===== src/rtl/sccb_config_tx_pkg.sv =====
// Shared constants and state encoding for the OV7670 SCCB configuration master.
package sccb_config_tx_pkg;

    localparam logic [7:0]  SCCB_ID_W = 8'h42;
    localparam logic [15:0] TBL_END   = 16'hFFFF;
    localparam logic [15:0] TBL_DELAY = 16'hFFF0;

    localparam int unsigned ACK_BIT   = 8;
    localparam int unsigned LAST_BYTE = 2;

    typedef enum logic [3:0] {
        S_PWR_WAIT,
        S_IDLE,
        S_LOAD,
        S_START,
        S_SEND,
        S_STOP,
        S_GAP,
        S_DELAY,
        S_DONE
    } state_e;

endpackage


===== src/rtl/ov7670_reg_rom.sv =====
// Combinational OV7670 register table: entry = {sub-address, data}, END / DELAY markers.
// TABLE_SEL 0 is the production set; 1 and 2 are short tables for simulation.
module ov7670_reg_rom
    import sccb_config_tx_pkg::*;
#(
    parameter int unsigned NUM_REGS  = 64,
    parameter int unsigned TABLE_SEL = 0,
    localparam int unsigned IW = (NUM_REGS > 1) ? $clog2(NUM_REGS) : 1
) (
    input  logic [IW-1:0] idx,
    output logic [15:0]   entry
);

    logic [31:0] i;

    // Table lookup; unlisted indices read as END
    always_comb begin
        i     = 32'(idx);
        entry = TBL_END;
        if (TABLE_SEL == 1) begin
            case (i)
                32'd0:   entry = 16'h1280;
                32'd1:   entry = TBL_DELAY;
                32'd2:   entry = 16'h40D0;
                default: entry = TBL_END;
            endcase
        end else if (TABLE_SEL == 2) begin
            case (i)
                32'd0:   entry = 16'h1280;
                32'd1:   entry = 16'h40D0;
                default: entry = TBL_END;
            endcase
        end else begin
            case (i)
                32'd0:   entry = 16'h1280;   // COM7 soft reset
                32'd1:   entry = TBL_DELAY;  // settle after reset
                32'd2:   entry = 16'h1204;   // COM7 RGB output
                32'd3:   entry = 16'h8C02;   // RGB444 enable, xRGB
                32'd4:   entry = 16'h40D0;   // COM15 full range RGB
                32'd5:   entry = 16'h3A04;   // TSLB
                32'd6:   entry = 16'h0C04;   // COM3 scaling enable
                32'd7:   entry = 16'h3E1A;   // COM14 manual scaling, PCLK /4
                32'd8:   entry = 16'h703A;   // SCALING_XSC
                32'd9:   entry = 16'h7135;   // SCALING_YSC
                32'd10:  entry = 16'h7222;   // downsample by 4 (160x120)
                32'd11:  entry = 16'h73F2;   // DSP clock /4
                32'd12:  entry = 16'hA202;   // pixel clock delay
                32'd13:  entry = 16'h1100;   // CLKRC
                default: entry = TBL_END;
            endcase
        end
    end

endmodule


===== src/rtl/sccb_config_tx.sv =====
// SCCB 3-phase write master that walks the OV7670 register table after reset or on start.
module sccb_config_tx
    import sccb_config_tx_pkg::*;
#(
    parameter int unsigned CLK_HZ      = 50_000_000,
    parameter int unsigned SCCB_HZ     = 100_000,
    parameter int unsigned POWERUP_CYC = 50_000,
    parameter int unsigned DELAY_CYC   = 500_000,
    parameter int unsigned NUM_REGS    = 64,
    parameter int unsigned TABLE_SEL   = 0,
    localparam int unsigned IW = (NUM_REGS > 1) ? $clog2(NUM_REGS) : 1
) (
    input  logic          clk,
    input  logic          rst,
    input  logic          start,
    output logic          sioc,
    output logic          siod_out,
    output logic          siod_oe,
    output logic          busy,
    output logic          done,
    output logic [IW-1:0] reg_idx
);

    localparam int unsigned QRAW = CLK_HZ / (4 * SCCB_HZ);
    localparam int unsigned QDIV = (QRAW >= 1) ? QRAW : 1;
    localparam int unsigned QW   = (QDIV > 1) ? $clog2(QDIV) : 1;
    localparam int unsigned CMAX = (POWERUP_CYC > DELAY_CYC) ? POWERUP_CYC : DELAY_CYC;
    localparam int unsigned CW   = $clog2(CMAX + 1);
    localparam int unsigned IDXW = IW + 1;

    state_e          state;
    logic [QW-1:0]   qcnt;
    logic            qt;
    logic [CW-1:0]   cnt;
    logic [1:0]      ph;
    logic [3:0]      bitn;
    logic [1:0]      byten;
    logic [23:0]     sr;
    logic [IDXW-1:0] idx;
    logic [15:0]     entry;
    logic            past_end;

    ov7670_reg_rom #(
        .NUM_REGS  (NUM_REGS),
        .TABLE_SEL (TABLE_SEL)
    ) u_rom (
        .idx   (idx[IW-1:0]),
        .entry (entry)
    );

    // Index one bit wider than reg_idx so stepping past the last entry reads as END
    assign past_end = (idx >= IDXW'(NUM_REGS));
    assign reg_idx  = idx[IW-1:0];
    assign qt       = (qcnt == QW'(QDIV - 1));

    // Free-running quarter-bit divider
    always_ff @(posedge clk or negedge rst) begin
        if (!rst) begin
            qcnt <= '0;
        end else if (qt) begin
            qcnt <= '0;
        end else begin
            qcnt <= qcnt + QW'(1);
        end
    end

    // Table walker and bus sequencer; bus pins only move on quarter ticks
    always_ff @(posedge clk or negedge rst) begin
        if (!rst) begin
            state    <= S_PWR_WAIT;
            sioc     <= 1'b1;
            siod_out <= 1'b1;
            siod_oe  <= 1'b0;
            busy     <= 1'b0;
            done     <= 1'b0;
            idx      <= '0;
            cnt      <= '0;
            ph       <= '0;
            bitn     <= '0;
            byten    <= '0;
            sr       <= '0;
        end else begin
            case (state)
                S_PWR_WAIT: begin
                    busy <= 1'b1;
                    if (cnt == CW'(POWERUP_CYC - 1)) begin
                        cnt   <= '0;
                        state <= S_LOAD;
                    end else begin
                        cnt <= cnt + CW'(1);
                    end
                end
                S_IDLE: begin
                    if (start) begin
                        done  <= 1'b0;
                        busy  <= 1'b1;
                        idx   <= '0;
                        state <= S_LOAD;
                    end
                end
                S_LOAD: begin
                    if (past_end || entry == TBL_END) begin
                        state <= S_DONE;
                    end else if (entry == TBL_DELAY) begin
                        cnt   <= '0;
                        state <= S_DELAY;
                    end else begin
                        sr    <= {SCCB_ID_W, entry};
                        byten <= '0;
                        bitn  <= '0;
                        ph    <= '0;
                        state <= S_START;
                    end
                end
                S_START: begin
                    if (qt) begin
                        if (ph == 2'd0) begin
                            siod_oe  <= 1'b1;
                            siod_out <= 1'b0;
                            ph       <= 2'd1;
                        end else begin
                            sioc  <= 1'b0;
                            ph    <= 2'd0;
                            state <= S_SEND;
                        end
                    end
                end
                S_SEND: begin
                    if (qt) begin
                        ph <= ph + 2'd1;
                        case (ph)
                            2'd0: begin
                                if (bitn == 4'(ACK_BIT)) begin
                                    siod_oe <= 1'b0;
                                end else begin
                                    siod_oe  <= 1'b1;
                                    siod_out <= sr[23];
                                end
                            end
                            2'd1: sioc <= 1'b1;
                            2'd2: ;
                            default: begin
                                sioc <= 1'b0;
                                if (bitn == 4'(ACK_BIT)) begin
                                    bitn <= '0;
                                    if (byten == 2'(LAST_BYTE)) begin
                                        state <= S_STOP;
                                    end else begin
                                        byten <= byten + 2'd1;
                                    end
                                end else begin
                                    bitn <= bitn + 4'd1;
                                    sr   <= {sr[22:0], 1'b0};
                                end
                            end
                        endcase
                    end
                end
                S_STOP: begin
                    if (qt) begin
                        case (ph)
                            2'd0: begin
                                siod_oe  <= 1'b1;
                                siod_out <= 1'b0;
                                sioc     <= 1'b0;
                                ph       <= 2'd1;
                            end
                            2'd1: begin
                                sioc <= 1'b1;
                                ph   <= 2'd2;
                            end
                            default: begin
                                siod_out <= 1'b1;
                                ph       <= 2'd0;
                                state    <= S_GAP;
                            end
                        endcase
                    end
                end
                S_GAP: begin
                    if (qt) begin
                        siod_oe <= 1'b0;
                        sioc    <= 1'b1;
                        ph      <= ph + 2'd1;
                        if (ph == 2'd3) begin
                            idx   <= idx + IDXW'(1);
                            state <= S_LOAD;
                        end
                    end
                end
                S_DELAY: begin
                    if (cnt == CW'(DELAY_CYC - 1)) begin
                        cnt   <= '0;
                        idx   <= idx + IDXW'(1);
                        state <= S_LOAD;
                    end else begin
                        cnt <= cnt + CW'(1);
                    end
                end
                S_DONE: begin
                    done  <= 1'b1;
                    busy  <= 1'b0;
                    state <= S_IDLE;
                end
                default: state <= S_IDLE;
            endcase
        end
    end

endmodule


===== config.mk =====
export PLATFORM = asap7
export DESIGN_NAME = sccb_config_tx
export DESIGN_NICKNAME = d
export VERILOG_FILES = /design/src/rtl/sccb_config_tx_pkg.sv /design/src/rtl/ov7670_reg_rom.sv /design/src/rtl/sccb_config_tx.sv
export SDC_FILE = /design/constraint.sdc
export NUM_CORES = 1
export LEC_CHECK = 0
export BUFFER_PORTS_ARGS = -buffer_cell BUFx2_ASAP7_75t_R
export CORE_ASPECT_RATIO = 1.25
export CORE_MARGIN = 1
export CORE_UTILIZATION = 60
export CORNER = WC
export DETAILED_ROUTE_END_ITERATION = 8
export GPL_TIMING_DRIVEN = 0
export PLACE_DENSITY = 0.79
export SETUP_SLACK_MARGIN = 15.0
export SLEW_MARGIN = 20
export SYNTH_ARGS = -nofsm -noshare
export SYNTH_HDL_FRONTEND = slang
export SYNTH_HIERARCHICAL = 1
export SYNTH_MINIMUM_KEEP_SIZE = 0
export SYNTH_SLANG_ARGS = --single-unit

===== constraint.sdc =====
# times in ps, capacitances in fF
create_clock -name clk -period 810 [get_ports clk]
set_input_delay 0 -clock clk [delete_from_list [all_inputs] [get_ports clk]]
set_output_delay 0 -clock clk [all_outputs]
set_load 2 [all_outputs]

==> metrics.cfg, run 1 <==
[logic_synthesis]
yosysUniqueCellTypes = 40
seq_area_frac_synth = 0.387
synth_area_per_cell_um2 = 0.132
synth-seq-cells = 74
syn-cell-area_um2 = 72.5
yosysWarnings = 33
netlist_instances = 548

[layout]
fin_cells = 752
fin_nets = 660
antenna_cells = 0
postLayoutCoreUtil = 0.695
drive_gt1_frac = 0.272
syn2layout_area_growth_pct = 13.9

[floorplanning]
die_width_um = 11.8
core_um2 = 119
initial_core_util = 0.611
die_area_um2 = 169
io_pins = 14
dieHeight_um = 14.3
core.rowCount = 45

[power]
leakage_nw = 1040
worst_ir_drop_vdd_uv = 786
powerDensity_nw_per_um2 = 1390
p_total_mw = 0.115

[timing]
period_share = 0.942
worstMarginPinSlew_ps = 151
max-slew-margin-rel = 0.527
period_minus_slack_ps = 763
setup_violations = 0
clock_skew_ps = 6.32
drv_slew = 0
rsz0062_at_grt = no
tns_ps = 0
fmax_mhz = 1310
hold_viol = 0
whs_ps = 7.99

[place]
post-place-cells = 726
gp_congestion = 0.551
port_buffers = 13
hpwlAfterDp_mm = 1.00

[clock_tree]
ctsLongestPathBuffers = 2
clk_latency_ps = 92
cts_sinks = 74
clk_pin_slew_ps = 35
htreeDepth = 3
clockRootBuffer = BUFx4
cts_tree = built
cts_made_buffers = 9

[drt]
ant_nets = 0
wirelength_m2_um = 452
wl_per_cell_um = 1.76
wl_m4_um = 90
drt_first_pass_iters = 4
vias = 5367
wirelength_mm = 1.33
first_iter_violations = 115
drc = 0
wl_m3_um = 763
drt-vias-per-instance = 7.14

[worst_setup_path]
cp.arrival_ps = 827
worstSetupPathType = reg2reg
crit_path_end_kind = flop
setup.worst_path.start_class = flop
crit_fanout = 10
cp.required_ps = 874

[global_routing]
grt_max_degree = 32
grt_pass1_vias = 4984
grt_pass1_wl_mm = 2.25
globalRoute.totalOverflow = 0
track_usage = 0.0980

[status]
outcome = finished clean

[worst_hold_path]
hold_class = in2reg

[job]
maxCapViolations = 0

-- synthesized netlist by cell type, drive strengths merged --
master,n,area [um2]
AO31,2,0.467
AO221,5,0.729
AND3,31,2.73
OAI22,8,1.17
AO32,8,0.933
AOI22,2,0.292
DFFASRHQN,74,28.1
OAI21,24,2.80
AND5,5,0.583
OA31,1,0.219
OR2,12,1.08
NAND2,47,4.11
AOI211,1,0.175
XNOR2,3,0.481
OR3,32,2.80
OA211,7,0.816
AO22,2,0.262
NOR2,36,3.21
AND2,26,2.27
NOR3,5,0.802
OR5,8,0.977
TIEHI,1,0.0437
MAJ,1,0.131
BUF,40,3.32
AO21,49,4.29
AOI21,13,1.52
XOR2,4,0.642
INV,47,2.07
OA21,32,3.27
OR4,10,1.04
AND4,12,1.24
-- routing by layer --
metal  global-route usage  part of all wire  up-vias
M1                      -                 -     2058
M2                  0.211              0.34     2995
M3                  0.222              0.58      284
M4                 0.0186             0.068       30
M5                 0.0193             0.014        0
M6                      0                 0        0
M7                      0                 0        -
-- layout make-up --
| type | instances | area [um2] |
|---|---|---|
| tap | 90 | 2.62 |
| clock inverter | 3 | 0.233 |
| multi-input combinational | 386 | 39.1 |
| sequential | 74 | 28.1 |
| timing repair buffer | 25 | 2.36 |
| inverter | 47 | 2.10 |
| fill | 602 | 36.2 |
| tie | 74 | 3.24 |
| clock buffer | 13 | 1.57 |
| buffer | 40 | 3.32 |
-- layout by cell type, fill, tap and decap left out, types with 26 or more instances in the layout --
cell type and n:
AND3x1 30, INVx1 44, AO21x1 49, DFFASRHQNx1 74
NAND2x1 46, AND2x2 26, OR3x1 32, OA21x2 32
BUFx2 50, NOR2x1 35, TIEHIx1 74
-- sequential cells by signal (all words and copies together) (netlist names) --
register  count
siod_out      1
idx           7
byten         2
ph            2
qcnt          7
done          1
state         4
busy          1
siod_oe       1
sr           24
cnt          19
sioc          1
bitn          4
-- worst max-delay path, cell delays in order, from the launching register on --
cell         delay, ps
DFFASRHQNx1         90
BUFx2               48
INVx1               35
BUFx6f              40
INVx1               25
AO21x1              38
AO32x1              48
NAND2x1             24
AND4x1              56
AND4x1              65
OAI21x1             27
INVx1               27
BUFx6f              37
NOR2x1              49
NAND2x2             42
BUFx6f              37
AND3x2              40
-- power breakdown --
part / total [mW] / switching (mW) / internal (mW)
sequential: 0.0499 / 0 / 0.0497
clock: 0.0591 / 0.0299 / 0.0292
combinational: 0.00576 / 0.00382 / 0.00108
total: 0.115 / 0.0337 / 0.0800
-- what timing repair did --
action,4_1_cts,5_1_grt
hold buffers,7,1
hold endpoints to repair,76,1
pin swaps,0,1
gates resized for setup,1,2
setup buffers,0,2
setup endpoints to repair,1,2
-- through the flow --
| step | worst slack (ps) | area [um2] |
|---|---|---|
| after floorplan | 101 | 75.7 |
| after global placement | 31.9 | 79.3 |
| after detailed placement | 23.1 | 79.9 |
| after CTS | 34.1 | 82.3 |
| after global routing | 21.5 | 82.6 |
| final | 47.3 | 82.6 |
-- worst paths after layout --
check | slack (ps) | startpoint | end | cells past startpoint
worst max-delay path | 47 | idx[0] | cnt[18] | 16
worst min-delay path | 8 | start | done | 5
worst max register to register | 47 | idx[0] | cnt[18] | 16
worst min register to register | 82 | sr[16] | sr[17] | 1
max in group asynchronous | 631 | rst | sioc | 7
min in group asynchronous | 23 | rst | sr[3] | 6
-- kinds of logic after synthesis --
kind of cell / Yosys count / share of synthesized area
XOR/XNOR: 7 / 0.0155
AO/OA/AOI/OAI: 154 / 0.233
adder cells (fa/ha/maj): 1 / 0.00181
AND/OR/NAND/NOR: 224 / 0.287
other: 1 / 0.000603
buffers and inverters: 87 / 0.0744
flip-flops: 74 / 0.387
(Power assumes the default switching activity.)
==> inputs of run 2 (changes only) <==
--- a/config.mk
+++ b/config.mk
@@ -11,7 +11,6 @@
 export CORE_UTILIZATION = 60
 export CORNER = WC
 export DETAILED_ROUTE_END_ITERATION = 8
-export GPL_TIMING_DRIVEN = 0
 export PLACE_DENSITY = 0.79
 export SETUP_SLACK_MARGIN = 15.0
 export SLEW_MARGIN = 20
==> constraint.sdc (replaced) <==
# times in ps, capacitances in fF
create_clock -name clk -period 810 [get_ports clk]
set_input_delay 162 -clock clk [delete_from_list [all_inputs] [get_ports clk]]
set_output_delay 162 -clock clk [all_outputs]
set_load 2 [all_outputs]
==> run 2 against run 1 <==
Against the previous run:
- non-clock buffer count shrank 37
- setup slack lost 2.8 ps
- global-route usage shrank 0.12 points
- total power shrank 7.5%
- core utilization shrank 3.3 points
- wire length shrank 0.91%
- sequential share of layout area grew 1.7 points
- largest power group unchanged
==> metrics.cfg, run 2 (synthesis results as in run 1) <==
[layout]
fin_nets = 623
multiInputGateArea_um2 = 39.1
drive_gt1_frac = 0.228
postLayoutCoreUtil = 0.663
largest_reg_flops = 24
n_fill_cell = 661
antenna_cells = 0
final_cell_mix = 74 x DFFASRHQNx1, 74 x TIEHIx1, 49 x AO21x1
design_area_um2 = 78.7
syn2layout_area_growth_pct = 8.55
top_register = sr
regArea_um2 = 28.1
fin_cells = 714
largestRegisters = sr x24, cnt x19

[clock_tree]
cts_made_buffers = 9
holdBufCountCts = 0
clockRootBuffer = BUFx4
htreeDepth = 3
cts_sinks = 74
postCtsSetupRepairBufs = 0
clk_pin_slew_ps = 37
ctsLongestPathBuffers = 2
post_cts_resized = 0
clk_latency_ps = 94
cts_tree = built

[worst_setup_path]
cp.required_ps = 873
path_cells = INVx1, INVx2, MAJx2, OA211x2, OR2x2, AND4x1, AND4x1, OAI21x1, INVx1, OR5x1, BUFx4, NAND2x1, OA21x2
r2r.worst_path.cells = 13
slowest_delay_ps = 118
setup.worst_path.start_class = flop
crit_end = sr[4]
critPathBufInv = 4
crit_path_end_kind = flop
worstReg2RegStart = idx[1]
cp-startpoint = idx[1]
rr_endpoint = sr[4]
path_delay_family = buffers and inverters
worstSetupPathType = reg2reg
worst-path-stages = 13
cp_slowest_cell = DFFASRHQNx1
crit_fanout = 33
cp.arrival_ps = 828
rrSetupSlack_ps = 45

[place]
placed_area_um2 = 77.1
dp_slack_ps = 24.0
gp_congestion = 0.564
hpwlAfterDp_um = 967
port_buffers = 13
post-place-cells = 699

[global_routing]
grt_max_degree = 41
grt_pass1_wl_mm = 2.19
grt_pass1_vias = 4821
globalRoute.totalOverflow = 0
track_usage = 0.0969

[timing]
drv_slew = 0
max-slew-margin-rel = 0.295
clock_skew_ps = 8.46
tns_ps = 0
setup_violations = 0
period_share = 0.945
setup_ws_ps = 44.6
period_minus_slack_ps = 765
whs_ps = 82.1
fmax_mhz = 1310
hold_viol = 0
rsz0062_at_grt = no
worstMarginPinSlew_ps = 226

[power]
worst_ir_drop_vdd_uv = 735
pwr-share-clk = 0.486
p_seq_frac = 0.470
power.switching_mw = 0.0335
powerDensity_nw_per_um2 = 1350
power_frac_comb = 0.044
p_int_mw = 0.0717
switching_share = 0.316
leakage_nw = 939
p_total_mw = 0.106

[floorplanning]
core.rowCount = 45
io_pins = 14
die_width_um = 11.8
initial_core_util = 0.611
die_area_um2 = 169
dieHeight_um = 14.3
core_um2 = 119

[drt]
drt_first_pass_iters = 4
wirelength_mm = 1.31
ant_nets = 0
vias = 5266
drt-vias-per-instance = 7.38
wl_per_cell_um = 1.84
first_iter_violations = 169
drc = 0

[job]
maxCapViolations = 0

[worst_hold_path]
hold_class = reg2reg

[status]
outcome = finished clean

run 2: changes by cell type in the layout (fill, tap and decap cells not counted), sizes merged:
cell / change
BUF: -39
INV: +1
run 2: power by group through the flow:
stage	logic [mW]	registers (mW)	clock network [mW]
after floorplan	0.00265	0.0515	0
after global placement	0.00451	0.0515	0
after detailed placement	0.00453	0.0515	0
after CTS	0.00453	0.0499	0.0521
after global routing	0.00506	0.0498	0.0550
final	0.00463	0.0499	0.0516
run 2: how the worst min path moves through the flow:
stage / startpoint / endpoint / slack (ps) / cells after the start
floorplan: busy / busy / 79 / 1
CTS: siod_oe / siod_oe / 83 / 1
finish: siod_oe / siod_oe / 82 / 1
detailed placement: siod_oe / siod_oe / 83 / 1
global route: busy / busy / 87 / 1
global placement: siod_oe / siod_oe / 82 / 1
run 2: cell type report:
cell class / count / area share
tie cells: 74 / 0.0411
well taps: 90 / 0.0333
inverters: 47 / 0.0267
multi-input cells: 386 / 0.496
flip-flops and latches: 74 / 0.356
repair buffers: 28 / 0.0269
clock buffers: 11 / 0.0148
clock inverters: 4 / 0.00426
run 2: per-layer routing:
metal	track usage	routed length, um	vias up
M7	0	0	-
M6	0	0	0
M5	0.0241	22	2
M4	0.0171	84	26
M3	0.215	747	269
M2	0.211	459	2986
M1	-	-	1983
